==> src/rtl/mips_defs.sv <==
// Shared definitions for the multicycle MIPS control path.
// Holds opcode/funct encodings, ALU op-codes (shared with the ALU),
// datapath select encodings and the controller state enumeration.
package mips_defs;

    localparam int ALUOP_WIDTH = 5;

    localparam logic [5:0] OP_RTYPE = 6'b000000;
    localparam logic [5:0] OP_J     = 6'b000010;
    localparam logic [5:0] OP_BEQ   = 6'b000100;
    localparam logic [5:0] OP_ADDI  = 6'b001000;
    localparam logic [5:0] OP_ADDIU = 6'b001001;
    localparam logic [5:0] OP_ORI   = 6'b001101;
    localparam logic [5:0] OP_LUI   = 6'b001111;
    localparam logic [5:0] OP_LW    = 6'b100011;
    localparam logic [5:0] OP_SW    = 6'b101011;

    localparam logic [5:0] FN_ADD   = 6'b100000;
    localparam logic [5:0] FN_ADDU  = 6'b100001;
    localparam logic [5:0] FN_SUBU  = 6'b100011;
    localparam logic [5:0] FN_AND   = 6'b100100;
    localparam logic [5:0] FN_OR    = 6'b100101;
    localparam logic [5:0] FN_SLT   = 6'b101010;

    localparam logic [ALUOP_WIDTH-1:0] ALU_ADD  = 5'b00000;
    localparam logic [ALUOP_WIDTH-1:0] ALU_ADDU = 5'b00001;
    localparam logic [ALUOP_WIDTH-1:0] ALU_SUBU = 5'b00010;
    localparam logic [ALUOP_WIDTH-1:0] ALU_AND  = 5'b00011;
    localparam logic [ALUOP_WIDTH-1:0] ALU_OR   = 5'b00100;
    localparam logic [ALUOP_WIDTH-1:0] ALU_SLT  = 5'b00101;
    localparam logic [ALUOP_WIDTH-1:0] ALU_LUI  = 5'b00110;

    localparam logic [1:0] SRCB_REG    = 2'b00;
    localparam logic [1:0] SRCB_FOUR   = 2'b01;
    localparam logic [1:0] SRCB_IMM    = 2'b10;
    localparam logic [1:0] SRCB_BRANCH = 2'b11;

    localparam logic [1:0] PCSRC_ALU    = 2'b00;
    localparam logic [1:0] PCSRC_ALUOUT = 2'b01;
    localparam logic [1:0] PCSRC_JUMP   = 2'b10;

    typedef enum logic [3:0] {
        S_IDLE, S_FETCH, S_DECODE, S_EXEC_R, S_EXEC_I, S_MEM_ADDR,
        S_MEM_RD, S_MEM_WR, S_WB_R, S_WB_I, S_WB_MEM, S_BRANCH, S_JUMP
    } state_t;

endpackage

==> src/rtl/alu_dec.sv <==
// Combinational ALU op-code decoder.
//   opcode, funct : instruction fields from the IR
//   aluop         : ALU operation for the execute step (addu when unused)
//   legal         : instruction is a supported encoding
module alu_dec
    import mips_defs::*;
(
    input  logic [5:0]             opcode,
    input  logic [5:0]             funct,
    output logic [ALUOP_WIDTH-1:0] aluop,
    output logic                   legal
);

    always_comb begin
        aluop = ALU_ADDU;
        legal = 1'b1;
        case (opcode)
            OP_RTYPE: begin
                case (funct)
                    FN_ADD:  aluop = ALU_ADD;
                    FN_ADDU: aluop = ALU_ADDU;
                    FN_SUBU: aluop = ALU_SUBU;
                    FN_AND:  aluop = ALU_AND;
                    FN_OR:   aluop = ALU_OR;
                    FN_SLT:  aluop = ALU_SLT;
                    default: legal = 1'b0;
                endcase
            end
            OP_ADDI:  aluop = ALU_ADD;
            OP_ADDIU: aluop = ALU_ADDU;
            OP_ORI:   aluop = ALU_OR;
            OP_LUI:   aluop = ALU_LUI;
            OP_LW, OP_SW: aluop = ALU_ADDU;
            OP_BEQ:   aluop = ALU_SUBU;
            OP_J:     aluop = ALU_ADDU;
            default:  legal = 1'b0;
        endcase
    end

endmodule

==> src/rtl/mc_ctrl.sv <==
// Multicycle Moore control unit: sequences fetch/decode/execute/memory/
// write-back and drives all datapath enables, mux selects and aluop.
//   clk, rst           : clock, async active-high reset
//   opcode, funct      : IR fields, stable from DECODE to retire
//   zero, mem_ready    : ALU zero flag, memory completion handshake
//   pc_wr .. pc_src    : datapath enables and selects
//   retire, illegal    : per-instruction completion / bad-encoding pulses
//
// state    | meaning
// IDLE     | post-reset, drives defaults only
// FETCH    | read instruction at PC, PC+4 written on mem_ready
// DECODE   | precompute branch target, dispatch on opcode
// EXEC_R   | A op B for R-type
// EXEC_I   | A op imm for I-type ALU ops
// MEM_ADDR | A + sext(imm) load/store address
// MEM_RD   | data read at ALUOut
// MEM_WR   | data write at ALUOut, retires on mem_ready
// WB_R     | write rd
// WB_I     | write rt from ALUOut
// WB_MEM   | write rt from MDR
// BRANCH   | compare A-B, take precomputed target on zero
// JUMP     | load jump target
module mc_ctrl
    import mips_defs::*;
#(
    parameter int ALUOP_W = 5
) (
    input  logic               clk,
    input  logic               rst,
    input  logic [5:0]         opcode,
    input  logic [5:0]         funct,
    input  logic               zero,
    input  logic               mem_ready,
    output logic               pc_wr,
    output logic               ir_wr,
    output logic               mem_rd,
    output logic               mem_wr,
    output logic               reg_wr,
    output logic               iord,
    output logic               alu_src_a,
    output logic [1:0]         alu_src_b,
    output logic               ext_op,
    output logic [ALUOP_W-1:0] aluop,
    output logic               reg_dst,
    output logic               mem_to_reg,
    output logic [1:0]         pc_src,
    output logic               retire,
    output logic               illegal
);

    state_t state, next_state;
    logic [ALUOP_WIDTH-1:0] dec_aluop;
    logic [ALUOP_WIDTH-1:0] alu_op;
    logic                   dec_legal;

    alu_dec u_alu_dec (
        .opcode (opcode),
        .funct  (funct),
        .aluop  (dec_aluop),
        .legal  (dec_legal)
    );

    always_ff @(posedge clk or posedge rst) begin
        if (rst) state <= S_IDLE;
        else     state <= next_state;
    end

    assign aluop = ALUOP_W'(alu_op);

    always_comb begin
        next_state = state;
        pc_wr      = 1'b0;
        ir_wr      = 1'b0;
        mem_rd     = 1'b0;
        mem_wr     = 1'b0;
        reg_wr     = 1'b0;
        iord       = 1'b0;
        alu_src_a  = 1'b0;
        alu_src_b  = SRCB_REG;
        ext_op     = 1'b0;
        alu_op     = ALU_ADDU;
        reg_dst    = 1'b0;
        mem_to_reg = 1'b0;
        pc_src     = PCSRC_ALU;
        retire     = 1'b0;
        illegal    = 1'b0;
        case (state)
            S_IDLE: next_state = S_FETCH;
            S_FETCH: begin
                mem_rd    = 1'b1;
                alu_src_b = SRCB_FOUR;
                pc_wr     = mem_ready;
                ir_wr     = mem_ready;
                if (mem_ready) next_state = S_DECODE;
            end
            S_DECODE: begin
                alu_src_b = SRCB_BRANCH;
                ext_op    = 1'b1;
                if (!dec_legal) begin
                    illegal    = 1'b1;
                    next_state = S_FETCH;
                end else begin
                    case (opcode)
                        OP_RTYPE:                         next_state = S_EXEC_R;
                        OP_ADDI, OP_ADDIU, OP_ORI, OP_LUI: next_state = S_EXEC_I;
                        OP_LW, OP_SW:                     next_state = S_MEM_ADDR;
                        OP_BEQ:                           next_state = S_BRANCH;
                        OP_J:                             next_state = S_JUMP;
                        default: begin
                            illegal    = 1'b1;
                            next_state = S_FETCH;
                        end
                    endcase
                end
            end
            S_EXEC_R: begin
                alu_src_a  = 1'b1;
                alu_src_b  = SRCB_REG;
                alu_op     = dec_aluop;
                next_state = S_WB_R;
            end
            S_EXEC_I: begin
                alu_src_a  = 1'b1;
                alu_src_b  = SRCB_IMM;
                ext_op     = (opcode == OP_ADDI) || (opcode == OP_ADDIU);
                alu_op     = dec_aluop;
                next_state = S_WB_I;
            end
            S_MEM_ADDR: begin
                alu_src_a  = 1'b1;
                alu_src_b  = SRCB_IMM;
                ext_op     = 1'b1;
                next_state = (opcode == OP_LW) ? S_MEM_RD : S_MEM_WR;
            end
            S_MEM_RD: begin
                mem_rd = 1'b1;
                iord   = 1'b1;
                if (mem_ready) next_state = S_WB_MEM;
            end
            S_MEM_WR: begin
                mem_wr = 1'b1;
                iord   = 1'b1;
                retire = mem_ready;
                if (mem_ready) next_state = S_FETCH;
            end
            S_WB_R: begin
                reg_wr     = 1'b1;
                reg_dst    = 1'b1;
                retire     = 1'b1;
                next_state = S_FETCH;
            end
            S_WB_I: begin
                reg_wr     = 1'b1;
                retire     = 1'b1;
                next_state = S_FETCH;
            end
            S_WB_MEM: begin
                reg_wr     = 1'b1;
                mem_to_reg = 1'b1;
                retire     = 1'b1;
                next_state = S_FETCH;
            end
            S_BRANCH: begin
                alu_src_a  = 1'b1;
                alu_src_b  = SRCB_REG;
                alu_op     = ALU_SUBU;
                pc_src     = PCSRC_ALUOUT;
                pc_wr      = zero;
                retire     = 1'b1;
                next_state = S_FETCH;
            end
            S_JUMP: begin
                pc_src     = PCSRC_JUMP;
                pc_wr      = 1'b1;
                retire     = 1'b1;
                next_state = S_FETCH;
            end
            default: next_state = S_IDLE;
        endcase
    end

endmodule
==> config.mk <==
export PLATFORM = asap7
export DESIGN_NAME = mc_ctrl
export DESIGN_NICKNAME = d
export VERILOG_FILES = /design/src/rtl/mips_defs.sv /design/src/rtl/alu_dec.sv /design/src/rtl/mc_ctrl.sv
export SDC_FILE = /design/constraint.sdc
export NUM_CORES = 1
export LEC_CHECK = 0
export BUFFER_PORTS_ARGS = -buffer_cell BUFx2_ASAP7_75t_R
export CORE_ASPECT_RATIO = 1.5
export CORE_MARGIN = 2.5
export CORE_UTILIZATION = 41
export CORNER = BC
export CTS_BUF_LIST = BUFx8_ASAP7_75t_R
export DETAILED_ROUTE_END_ITERATION = 7
export PLACE_DENSITY = 0.7
export SLEW_MARGIN = 30
export SYNTH_ARGS = -nofsm -noshare
export SYNTH_HDL_FRONTEND = slang
export SYNTH_SLANG_ARGS = --single-unit
==> constraint.sdc <==
# times in ps, capacitances in fF
create_clock -name clk -period 235 [get_ports clk]
set_clock_uncertainty 15 [all_clocks]
set_input_delay 11.75 -clock clk [delete_from_list [all_inputs] [get_ports clk]]
set_output_delay 11.75 -clock clk [all_outputs]
set_load 2 [all_outputs]
; Word level (Yosys, flattened, before mapping)
; Index checks and enable logic that the tools add are counted.
[op_classes]
add_sub_neg = 0
multipliers = 0
n_div = 0
magnitude_cmp = 0
eq_ne = 29
n_shift = 0
muxes = 28
bitwise_logic = 0
n_reduce_logical = 18
[ops]
columns = cell, count
row1 = == test 6 bit (second input constant), 8
row2 = one-hot mux 4 bit (8 select lines), 1
row3 = one-hot mux 5 bit (5 select lines), 1
row4 = == test 6 x 4 -> 1 bit (second input constant), 4
row5 = == test 4 bit (second input constant), 5
row6 = one-hot mux 4 bit (5 select lines), 1
row7 = == test 4 x 3 -> 1 bit (second input constant), 4
row8 = 2-to-1 mux 4 bit, 4
row9 = one-hot mux 3 bit (5 select lines), 1
row10 = 2-to-1 mux 1 bit, 13
row11 = OR reduction 2 bit, 6
row12 = OR reduction 6 bit, 2
row13 = one-hot mux 5 bit (2 select lines), 1
row14 = OR reduction 9 bit, 1
row15 = == test 4 x 2 -> 1 bit (second input constant), 2
row16 = OR reduction 4 bit, 2
row17 = OR reduction 8 bit, 1
row18 = == test 6 x 2 -> 1 bit (second input constant), 1
row19 = == test 6 x 3 -> 1 bit (second input constant), 1
row20 = zero test 6 bit, 1
row21 = inequality test 2 bit (second input constant), 3
row22 = one-hot mux 1 bit (2 select lines), 3
row23 = one-hot mux 2 bit (3 select lines), 1
row24 = OR reduction 5 bit, 1
row25 = other kinds (7), 7
[totals]
register_bits = 4
latch_bits = 0
mem_bits_rw = 0
mem_bits_ro = 0
in_bits = 16
out_inout_bits = 21
word_cells = 76
mem_count = 0

; Logic depth before layout (Yosys ltp)
; Gate-level depths: netlist of run 1.
[depth]
depth_word = 6
depth_mapped = 6

; By module
; Synthesis of run 1 repeated with hierarchy kept, for this count alone.
[unflattened]
cells_unflattened = 155
hier_area_um2 = 15.878
[by_module_without_submodules]
columns = mod, instances, cells_each, area_each_um2, seq_area_each_um2
row1 = mc_ctrl, 1, 102, 10.716, 1.516
row2 = alu_dec, 1, 53, 5.161, 0.000

; Worst setup path after synthesis of run 1
; OpenSTA, ideal clock, no wires.
[synth_path]
path_kind = register -> output
startpoint = register state[0]
endpoint = output port aluop[0]
arrival_time_ps = 145.0
t_required_ps = 208.2
path_slack_ps = 63.3
path_stages_with_launch = 7
path_cell_list = DFFASRHQNx1 INVx1 BUFx2 AND3x1 AO21x1 AND4x1 NOR2x1
[synth_between]
elab_chain_cells = 3
elab_cells_between_ends = 5
[synth_lines]
columns = element, line
row1 = "start, declared", mc_ctrl.sv:51  ; state_t state, next_state;
row2 = "start signal, assigned", mc_ctrl.sv:65  ; else state <= next_state;
row3 = == test 4 x 3 -> 1 bit or == test 4 x 2 -> 1 bit (tied branches), mc_ctrl.sv:87  ; case (state)
row4 = OR reduction 2 bit (no source line), n/a
row5 = one-hot mux 5 bit (2 select lines) *, mc_ctrl.sv:87
row6 = "end, declared", mc_ctrl.sv:43  ; output logic [ALUOP_W-1:0] aluop,
; Mark *: on every way between the ends. The rest lies on a longest branch, timed or not.

; Worst setup path after layout of run 1
; Ends and elaborated chain as after synthesis.

==> results.txt, run 1 <==
In the post-route analysis, the smallest setup slack over all paths is 16.7 ps. Global routing used 3.79% of the available tracks across all layers. The M3 wire length is 192 um. The number of inserted diodes came out at 0. The worst-margin pin slew is 61.3 ps. The critical path start-end classification is reg -> out.

The final core utilization is 57.6%. The synthesized design spends more area on one cell type than any other, namely DFFASRHQNx1_ASAP7_75t_R. More flip-flops sit in one register than any other, and that register is state. The number of buffers created by CTS came out at 3. By area the synthesized netlist is led by DFFASRHQNx1_ASAP7_75t_R 12%, AND3x1_ASAP7_75t_R 11%, AO21x1_ASAP7_75t_R 9.5%. The overflow left after global routing is 0. The peak clock frequency supported by timing came out at 4580 MHz. The leakage power summed over all cells came out at 10.5 nW. The combined area of all synthesized cells is 12.9 um2. The flip-flop and latch count after synthesis is 4.

The post-route worst hold slack came out at 0.992 ps. The final max-slew violation count came to 0. The gate count of the mapped netlist came out at 126. The top cell type's share of synthesized area is 11.7%. After detailed routing, the total wire length is 370 um. The worst slew slack as a fraction of its limit came out at 80.9%. The flip-flop count of the largest register after layout is 4. The setup slack after placement is 50.4 ps. The count of input and output buffers came out at 34. The endpoint type of the worst setup path is an output port. The number of placed I/O pins is 37. Compared with the post-synthesis result, the final layout area differs by 31.0%. The half-perimeter wire length after detailed placement is 318 um. The required arrival time at the worst endpoint is 208 ps.

Dividing total power by cell area gives a power density of 26100 nW/um2. The die span in y came out at 11.9 um. Max-cap violations in this run came to 0.

The post-route setup TNS came out at 0 ps. The core area is 29.4 um2. The worst setup path is launched from a flip-flop. The number of nets with antenna violations after detailed routing came out at 0. Fill cells in the final layout number 207. Walking the worst path, the cells encountered are INVx1 -> AND3x1 -> AO21x1 -> AND4x1 -> NOR2x1 -> BUFx2.

The instance count after placement with tap cells included is 204. TritonCTS built the clock tree. The flow ran to the end, and the final reports show no timing, DRC or antenna violations. The delay of the slowest critical-path stage is 41 ps. The proportion of synthesized chip area in sequential cells came out at 11.7%. The critical path's slowest cell is DFFASRHQNx1_ASAP7_75t_R. The via count of the first global-routing pass is 1211.

Setup repair after global routing left no endpoint under its margin. The final setup violation count came out at 0. The starting density of the core came out at 43.9%.

The detail-routed via count per cell is 6.28. The number of hold-slack violations in the final timing report came to 0. The post-synthesis cell type count is 30. The largest net degree at the start of global routing came out at 14. The critical path contains buffers and inverters numbering 2 combined. The vias after detailed routing is 1318. The total routed wire length on the M2 layer is 111 um. The count of yosys warnings during synthesis is 1. The routed length per instance is 1.76 um. The time the final worst path needs with I/O delays and setup came out at 218 ps. The setup fix buffers added after clock tree synthesis came out at 0. Dividing the final minimum period by the clock period gives 92.9%. CTS built an H-tree with a depth of 1. In the final layout, the share of cells above drive strength 1 is 47.5%. Row generation in the floorplan step produced 24 rows. The clock network latency to the later pin of the worst-skew pair came out at 31 ps.

A synthesized cell averages 0.103 um2. The filler-free cell count of the finished design is 210. The net count reported at finish came out at 180. At the end of routability-driven placement, the weighted congestion stood at 0.486. The tightest min-delay check is of the in -> async type.

The number of clock sinks came out at 4. The clock transition at the register clock pins on the worst setup and hold paths after CTS is 7 ps. The largest fanout on the critical path came out at 11. The pre-antenna-repair detailed-routing pass consisted of 4 iterations.

The wire length of the first global-routing pass is 556 um. For this run, design rule violations remaining after detail routing come to 0. The die covers 114 um2. The tree is rooted in a BUFx8_ASAP7_75t_R. The initial DRC count came out at 74. In this run the horizontal extent of the chip is 9.58 um. The total M4 wirelength after detailed routing is 46 um. The largest buffer count on any clock path came out at 2. The signal arrival time at the worst endpoint came out at 192 ps. The kind of cell with the highest combined delay along the critical path is simple AND/OR/NAND/NOR gates. The worst ir drop on vdd came out at 11.9 mV. The largest registers in the layout are state: 4 flops.
cells in the mapped netlist:
| master | count |
|---|---|
| OR4x1_ASAP7_75t_R | 4 |
| NOR2x1_ASAP7_75t_R | 4 |
| INVx2_ASAP7_75t_R | 2 |
| AND3x1_ASAP7_75t_R | 16 |
| OR2x2_ASAP7_75t_R | 1 |
| BUFx4f_ASAP7_75t_R | 1 |
| BUFx2_ASAP7_75t_R | 8 |
| AND5x1_ASAP7_75t_R | 2 |
| AO22x1_ASAP7_75t_R | 2 |
| AOI211x1_ASAP7_75t_R | 3 |
| DFFASRHQNx1_ASAP7_75t_R | 4 |
| INVx1_ASAP7_75t_R | 14 |
| TIELOx1_ASAP7_75t_R | 1 |
| AO21x2_ASAP7_75t_R | 1 |
| AO32x1_ASAP7_75t_R | 2 |
| NOR2x2_ASAP7_75t_R | 1 |
| NAND2x1_ASAP7_75t_R | 2 |
| AND2x2_ASAP7_75t_R | 12 |
| OA211x2_ASAP7_75t_R | 6 |
| OA21x2_ASAP7_75t_R | 6 |
| AND4x1_ASAP7_75t_R | 5 |
| AO221x1_ASAP7_75t_R | 3 |
| XNOR2x2_ASAP7_75t_R | 1 |
| AOI22x1_ASAP7_75t_R | 1 |
| AO21x1_ASAP7_75t_R | 14 |
| BUFx6f_ASAP7_75t_R | 3 |
| XOR2x2_ASAP7_75t_R | 2 |
| TIEHIx1_ASAP7_75t_R | 1 |
| OR3x1_ASAP7_75t_R | 3 |
| AND3x2_ASAP7_75t_R | 1 |
cell type report:
class / count / area [um2] / share of cell area (%)
multi-input cells: 92 / 9.45 / 55.8
repair buffers: 41 / 3.05 / 18.0
flip-flops and latches: 4 / 1.52 / 8.96
well taps: 48 / 1.40 / 8.27
inverters: 16 / 0.729 / 4.31
clock buffers: 3 / 0.525 / 3.10
tie cells: 6 / 0.262 / 1.55
routing by layer:
metal	part of all wire [%]	vias to the layer above	global-route usage (%)
M1	-	518	-
M2	30	686	6.18
M3	52	94	8.39
M4	12	20	2.41
M5	5.1	0	1.34
M6	0	0	0
M7	0	-	0
worst min-delay path, stage by stage:
cell and delay (ps):
BUFx2_ASAP7_75t_R 10, BUFx2_ASAP7_75t_R 12, BUFx2_ASAP7_75t_R 12, INVx1_ASAP7_75t_R 5
BUFx2_ASAP7_75t_R 16
cells in the final DEF (no fill, tap or decap), drive strengths merged, types with 3 or more instances in the layout:
master	netlist	routed
TIEHI	1	4
AND2	12	12
OA211	6	6
DFFASRHQN	4	4
INV	16	16
AND4	5	5
OR3	3	3
AOI211	3	3
AO21	15	15
NOR2	5	5
OR4	4	4
OA21	6	6
AO221	3	3
AND3	17	17
BUF	12	44
kinds of logic (layout without fill, tap and decap cells):
group                  Yosys count  in the layout  synth area share [%]
other                            2              6                 0.677
AO/OA/AOI/OAI                   38             38                  32.8
AND/OR/NAND/NOR                 51             51                  36.6
buffers and inverters           28             60                  14.4
flip-flops                       4              4                  11.7
XOR/XNOR                         3              3                  3.72
power breakdown:
| part | total, W | internal [W] | leakage, nW | switching, W |
|---|---|---|---|---|
| clock network | 0.0000700 | 0.0000573 | 0.457 | 0.0000126 |
| logic | 0.000322 | 0.000159 | 9.56 | 0.000163 |
| registers | 0.0000493 | 0.0000391 | 0.436 | 0.0000102 |
| total | 0.000441 | 0.000255 | 10.5 | 0.000186 |
per-stage QoR:
stage	area, um2	power (W)
global route	16.9	0.000458
floorplan	13.1	0.000297
detailed placement	16.2	0.000372
global placement	16.2	0.000370
CTS	16.9	0.000444
finish	16.9	0.000441
final timing paths:
path / start / endpoint / slack [ps] / depth (start not counted)
hold / removal: rst / state[2] / 1 / 5
setup / recovery: state[0] / aluop[0] / 17 / 6
setup reg to reg: state[0] / state[0] / 59 / 5
min in group clk: mem_ready / state[0] / 6 / 4
max in group asynchronous: rst / state[1] / 193 / 5
hold reg to reg: state[0] / state[0] / 44 / 2
what timing repair did:
| item | CTS | global route |
|---|---|---|
| hold endpoints to repair | 4 | 0 |
| resized for setup | 0 | 0 |
| hold buffers | 3 | 0 |
Power figures use the tool's default switching activity.
==> inputs of run 2 (changes only) <==
- PLACE_DENSITY: 0.7 -> 0.65
==> run 2 against run 1 <==
  * Critical path type unchanged
  * Global-route usage shrank 0.22 points
  * Cell area is the same
  * Sequential share of layout area is the same
  * Register-to-register slack gained 2 ps
==> results.txt, run 2 (synthesized netlist as in run 1, its figures left out) <==
The largest net degree at the start of global routing came out at 13 (-1). The core area was 29.4 um2 (unchanged). The relative area change from synthesis to final layout is 31.0% (unchanged). The detail-routed via count per cell is 5.76 (-8.3%). The overflow left after global routing came out at 0 (unchanged). The worst-margin pin slew is 65.3 ps (+3.99 ps). The initial DRC count came out at 29 (-61%). The routed length per instance is 1.64 um (-6.8%).

The peak clock frequency supported by timing is 4600 MHz (+0.40%). The die span in y came out at 11.9 um (unchanged). The post-CTS resize count came out at 0 (unchanged). The net count reported at finish came to 180 (unchanged).

TritonCTS built the clock tree. The via count of the first global-routing pass came out at 1158 (-4.4%). The endpoint type of the worst setup path is an output port. The vias after detailed routing is 1209 (-8.3%).

The aggregate global-route resource usage came out at 3.57% (-0.22 points). The number of hold-slack violations in the final timing report came out at 0 (unchanged). The number of levels in the clock H-tree came out at 1 (unchanged). The number of remaining DRC errors is 0 (unchanged).

The detailed-router iteration count before antenna repair is 3 (-1). The instance count after placement with tap cells included came to 204 (unchanged). The worst hold path belongs to the class in -> async. The setup fix buffers added after clock tree synthesis is 0 (unchanged). The flow ran to the end, and the final reports show no timing, DRC or antenna violations.

The endpoint identified for the worst register-to-register timing path is state[0]. The signal arrival time at the worst endpoint is 191 ps (about the same). The worst setup path is launched from a flip-flop.

The largest buffer count on any clock path came out at 2 (unchanged). The post-route cell area is 16.9 um2 (unchanged). The total wire length was 345 um (-6.8%).

Setup repair after global routing left no endpoint under its margin. The worst ir drop on vdd came to 9.84 mV (-17%). The clock network latency to the later pin of the worst-skew pair came out at 30 ps (about the same).

The library cells used most frequently in the layout, excluding fill and tap cells, are 37 x BUFx2_ASAP7_75t_R, 16 x AND3x1_ASAP7_75t_R, 14 x INVx1_ASAP7_75t_R, 14 x AO21x1_ASAP7_75t_R, 12 x AND2x2_ASAP7_75t_R. The leakage power summed over all cells is 10.5 nW (unchanged). The largest registers in the layout are state: 4 flops. The starting density of the core is 43.9% (unchanged). The number of clock sinks was 4 (unchanged).

The half-perimeter wire length after detailed placement is 301 um (-5.1%). The required arrival time at the worst endpoint is 208 ps (about the same). The tree is rooted in a BUFx8_ASAP7_75t_R. The time the final worst path needs with I/O delays and setup is 217 ps (-0.861 ps). The largest fanout on the critical path is 11 (unchanged). The number of placed I/O pins is 37 (unchanged). The leading cell type in the layout, fill and taps excluded is BUFx2_ASAP7_75t_R.

The flip-flop count of the largest register after layout is 4 (unchanged). The power per cell area came out at 25900 nW/um2 (-0.61%). The post-detailed-placement cell area came out at 16.2 um2 (unchanged).

The number of nets with antenna violations after detailed routing came out at 0 (unchanged). The count of standard-cell rows came out at 24 (unchanged). The post-route setup TNS came out at 0 ps (unchanged). The count of input and output buffers is 34 (unchanged). The number of max-cap violations is 0 (unchanged). The post-route worst hold slack came out at 1.39 ps (+0.393 ps). The worst register-to-register path begins at state[3].

The width of the die is 9.58 um (unchanged). The worst slew slack as a fraction of its limit came to 79.6% (-1.2 points). The number of cell instances on the worst register-to-register path came out at 4 (-1).

The setup slack of the most critical reg-to-reg path is 61 ps (+2 ps). The clock transition at the register clock pins on the worst setup and hold paths after CTS is 7 ps (about the same). The final setup violation count is 0 (unchanged). The final weighted congestion in routability-driven placement is 0.492 (+1.1%). The most flop-heavy register is state.

The final max-slew violation count came to 0 (unchanged). The number of inserted diodes came out at 0 (unchanged). The critical path is of the reg -> out type. The number of buffers created by CTS is 3 (unchanged).

The die area is 114 um2 (unchanged). The portion of the clock cycle consumed by the worst path in the final layout came out at 92.5% (-0.37 points). The filler-free cell count of the finished design is 210 (unchanged). The wire length of the first global-routing pass came out at 536 um (-3.6%). The fraction of layout instances using a drive strength above 1 is 47.5% (unchanged).
==> run 2: metal layers <==
metal  vias up  GRT usage, %  routed length (um)
M1         518             -                   -
M2         607          6.11                 111
M3          69          7.58                 167
M4          15          2.01                  42
M5           0          1.59                  23
M6           0             0                   0
M7           -             0                   0
==> run 2: power by group <==
group          internal, W  leakage [nW]  switching, W
registers        0.0000391         0.436     0.0000114
logic             0.000158          9.56      0.000161
clock network    0.0000573         0.457     0.0000117
==> run 2: worst max path at each step <==
stage	start	end	slack, ps	depth (start not counted)
3_3_place_gp	state[0]	aluop[0]	52	6
6_report	state[0]	aluop[0]	18	6
5_1_grt	state[0]	aluop[0]	11	6
3_5_place_dp	state[0]	aluop[0]	50	6
2_1_floorplan	state[0]	aluop[0]	63	6
4_1_cts	state[0]	aluop[0]	18	6
==> run 2: area by class of cell <==
type                    instances  area (um2)
clock buffers                   3       0.525
inverters                      16       0.729
fillers                       199        12.5
repair buffers                 41        3.05
multi-input cells              92        9.45
flip-flops and latches          4        1.52
tie cells                       6       0.262
well taps                      48        1.40
==> run 2: metrics by stage <==
step / util [%] / total power [W] / worst slack (ps)
2_1_floorplan: - / 0.000297 / 63.3
3_3_place_gp: 55.1 / 0.000369 / 51.8
3_5_place_dp: 55.1 / 0.000372 / 50.3
4_1_cts: 57.6 / 0.000443 / 17.9
5_1_grt: 57.6 / 0.000458 / 10.9
6_report: 57.6 / 0.000439 / 17.5
==> run 2: worst max-delay path, stage by stage, from the launching register on <==
cell	delay [ps]
DFFASRHQNx1_ASAP7_75t_R	41
INVx1_ASAP7_75t_R	30
AND3x1_ASAP7_75t_R	26
AO21x1_ASAP7_75t_R	15
AND4x1_ASAP7_75t_R	24
NOR2x1_ASAP7_75t_R	7
BUFx2_ASAP7_75t_R	16
==> run 2: what timing repair did <==
action	CTS	global route
hold buffers	3	0
hold endpoints to repair	4	0
endpoints found under the setup margin	0	0
==> inputs of run 3 (changes only) <==
- ABC_AREA: default -> 1
- PLACE_DENSITY: 0.65 -> 0.63
==> run 3 against run 2 <==
  * Die area increased by 9.2%
  * Synthesized cell count increased by 15%
  * Routed wire length increased by 5.8%
  * Highest routed layer unchanged
==> results.txt, run 3 <==
The count of standard-cell rows is 26 (+8.3%). For this run, the leading register cell type out of synthesis is DFFASRHQNx1_ASAP7_75t_R. The proportion of synthesized chip area in sequential cells came out at 9.97% (-1.8 points). The die area came out at 124 um2 (+9.2%). The critical path start-end classification is reg -> out. The number of nets with antenna violations after detailed routing is 0 (unchanged). The largest total area in the synthesized netlist belongs to NOR2x1_ASAP7_75t_R. The largest net degree at the start of global routing is 8 (-5). The number of max-cap violations came out at 0 (unchanged). The detailed-router iteration count before antenna repair is 5 (+2). The count of input and output buffers came out at 34 (unchanged).

The part of the power in the clock network came out at 15.4% (-0.3 points). The total M4 wirelength after detailed routing is 49 um (+17%). The routed length per instance is 1.53 um (-6.6%).

The number of hold-slack violations in the final timing report is 0 (unchanged). The post-synthesis cell type count is 29 (-3.3%). The time the final worst path needs with I/O delays and setup is 224 ps (+6.68 ps). The total power consumption of the routed design is 0.000449 W (+2.4%). The number of cell instances on the worst register-to-register path was 7 (+3).

The post-route setup TNS came out at 0 ps (unchanged). The min-delay analysis places its worst path in the category in -> async. The final weighted congestion in routability-driven placement came out at 0.488 (-0.79%). STA classifies the critical path startpoint as a flip-flop. The final core utilization came out at 57.0% (-0.62 points). The register cell area after layout was 1.52 um2 (unchanged). The final setup violation count came out at 0 (unchanged). The width of the die is 9.97 um (+4.1%). The largest registers in the layout are state: 4 flops. The switching part of the total power is 45.8% (+3.9 points).

The combined area of all synthesized cells came out at 15.2 um2 (+18%). The clock network latency to the later pin of the worst-skew pair is 30 ps (about the same). STA classifies the critical path endpoint as an output port. The total routed wire length on the M2 layer is 121 um (+9.0%).

Setup repair after global routing left no endpoint under its margin. The power per cell area was 22800 nW/um2 (-12%). The number of inserted diodes is 0 (unchanged). The gate count of the mapped netlist came out at 145 (+15%). After synthesis, the most frequently instantiated cells are 24 x NOR2x1_ASAP7_75t_R, 18 x INVx1_ASAP7_75t_R, 15 x NAND2x1_ASAP7_75t_R. The number of buffers created by CTS was 3 (unchanged). The M3 wire length is 175 um (+4.8%). The aggregate global-route resource usage was 3.71% (+0.14 points). The worst-margin pin slew came out at 43.1 ps (-22.2 ps).

The required arrival time at the worst endpoint was 208 ps (about the same). The clock transition at the register clock pins on the worst setup and hold paths after CTS came out at 6 ps (about the same). The core area is 34.5 um2 (+17%).

The internal power is 0.000243 W (-4.6%). Counting flops per register, the top entry is state. The peak clock frequency supported by timing came out at 4460 MHz (-3.0%).

The fraction of layout instances using a drive strength above 1 is 41.9% (-5.6 points). The largest fanout on the critical path is 6 (-5). The number of remaining DRC errors was 0 (unchanged). The flip-flop count of the largest register after layout is 4 (unchanged). The number of clock sinks came out at 4 (unchanged). The final max-slew violation count came to 0 (unchanged). TritonCTS built the clock tree. The initial DRC count came out at 10 (-66%). The portion of the clock cycle consumed by the worst path in the final layout is 95.4% (+2.8 points). The flip-flop and latch count after synthesis came out at 4 (unchanged).

The setup slack of the most critical reg-to-reg path came to 44 ps (-17 ps). The relative area change from synthesis to final layout is 29.2%. The most common cell in the synthesized netlist is NOR2x1_ASAP7_75t_R. The number of levels in the clock H-tree came to 1 (unchanged).

The count of fill cells added during filler insertion was 231 (+16%). The half-perimeter wire length after detailed placement was 349 um (+16%). The power share of the combinational group was 72.8% (about the same). The largest buffer count on any clock path is 2 (unchanged).

The net count reported at finish is 204 (+13%). The worst ir drop on vdd is 7.75 mV (-21%). The total wire length came out at 365 um (+5.8%).

The vias after detailed routing is 1230 (+1.7%). The post-synthesis average cell area came to 0.105 um2 (+2.3%). The total area of multi-input combinational cells came out at 11.6 um2 (+23%).

The signal arrival time at the worst endpoint is 197 ps (+7 ps). The top cell types in the final layout, fill and taps aside, are 37 x BUFx2_ASAP7_75t_R, 24 x NOR2x1_ASAP7_75t_R, 18 x INVx1_ASAP7_75t_R, 15 x NAND2x1_ASAP7_75t_R. The worst slew slack as a fraction of its limit came to 86.5% (+6.9 points). The switching power total is 0.000206 W (+12%). The wire length of the first global-routing pass is 587 um (+9.5%). The cell sitting at the root of the clock tree is a BUFx8_ASAP7_75t_R. The filler-free cell count of the finished design came out at 238 (+13%). The post-route worst hold slack is 2.09 ps (+0.701 ps). The count of yosys warnings during synthesis is 1 (unchanged). The register share of total power came out at 11.8% (+0.3 points).

The starting density of the core came out at 44.1% (+0.13 points). The fraction of synthesis flops using an asynchronous set or reset pin is 100% (unchanged). The leading cell type in the layout, fill and taps excluded is BUFx2_ASAP7_75t_R. In the post-synthesis netlist, the biggest area contributors are NOR2x1_ASAP7_75t_R 14%, DFFASRHQNx1_ASAP7_75t_R 10%, NAND2x1_ASAP7_75t_R 8.6%.

The instance count after placement with tap cells included came out at 230 (+13%). The number of placed I/O pins is 37 (unchanged). The via count of the first global-routing pass is 1260 (+8.8%). The leakage power summed over all cells was 11.9 nW (+14%).

The flow ran to the end, and the final reports show no timing, DRC or antenna violations. The die span in y came out at 12.5 um (+4.9%). The overflow left after global routing is 0 (unchanged). The top cell type's share of synthesized area came out at 13.8% (+2.1 points). The post-CTS resize count is 0 (unchanged). The detail-routed via count per cell is 5.17 (-10%).
[run 3: logic make-up after synthesis]
family                 count (synthesis)  share of synthesized area [%]
AND/OR/NAND/NOR                       82                           57.8
buffers and inverters                 31                           12.9
AO/OA/AOI/OAI                         26                           18.7
flip-flops                             4                           9.97
other                                  2                          0.575
[run 3: critical path: stages, from the launching register on]
cell and delay [ps]:
DFFASRHQNx1_ASAP7_75t_R 55, AND2x4_ASAP7_75t_R 26, AND2x4_ASAP7_75t_R 15, AOI21x1_ASAP7_75t_R 13, INVx2_ASAP7_75t_R 11, NOR2x1_ASAP7_75t_R 12, INVx1_ASAP7_75t_R 9, OAI21x1_ASAP7_75t_R 6
BUFx2_ASAP7_75t_R 17
[run 3: path summary, 6_finish.rpt]
path	startpoint	to
worst min-delay path	rst	state[1]
worst min register to register	state[0]	state[0]
worst max register to register	state[0]	state[0]
worst max-delay path	state[1]	aluop[0]
min in group clk	mem_ready	state[3]
max in group asynchronous	rst	state[3]
[run 3: power by group through the flow]
stage | clock [W] | sequential, W | combinational, W
after detailed placement | 0 | 0.0000556 | 0.000320
after global placement | 0 | 0.0000550 | 0.000319
final | 0.0000692 | 0.0000530 | 0.000327
after CTS | 0.0000698 | 0.0000553 | 0.000323
after global routing | 0.0000711 | 0.0000535 | 0.000344
after floorplan | 0 | 0.0000556 | 0.000246
[run 3: through the flow]
step,setup WS (ps),cell area [um2]
2_1_floorplan,54.4,15.4
3_3_place_gp,41.4,18.7
3_5_place_dp,38.1,18.7
4_1_cts,4.86,19.5
5_1_grt,3.65,19.7
6_report,10.9,19.7
[run 3: timing repair]
action,in CTS,in global routing
setup buffers,0,2
setup endpoints to repair,0,1
hold endpoints to repair,4,0
hold buffers,3,0
[run 3: layer usage]
layer | vias up | global-route usage, % | part of all wire (%)
M1 | 536 | - | -
M2 | 618 | 6.51 | 33
M3 | 63 | 7.78 | 48
M4 | 13 | 2.18 | 13
M5 | 0 | 1.52 | 4.9
M6 | 0 | 0 | 0
M7 | - | 0 | 0
[run 3: area by class of cell]
type / instances / share of cell area [%]
multi-input cells: 108 / 59.2
repair buffers: 40 / 15.1
flip-flops and latches: 4 / 7.72
well taps: 52 / 7.72
inverters: 25 / 6.31
clock buffers: 3 / 2.67
tie cells: 6 / 1.34
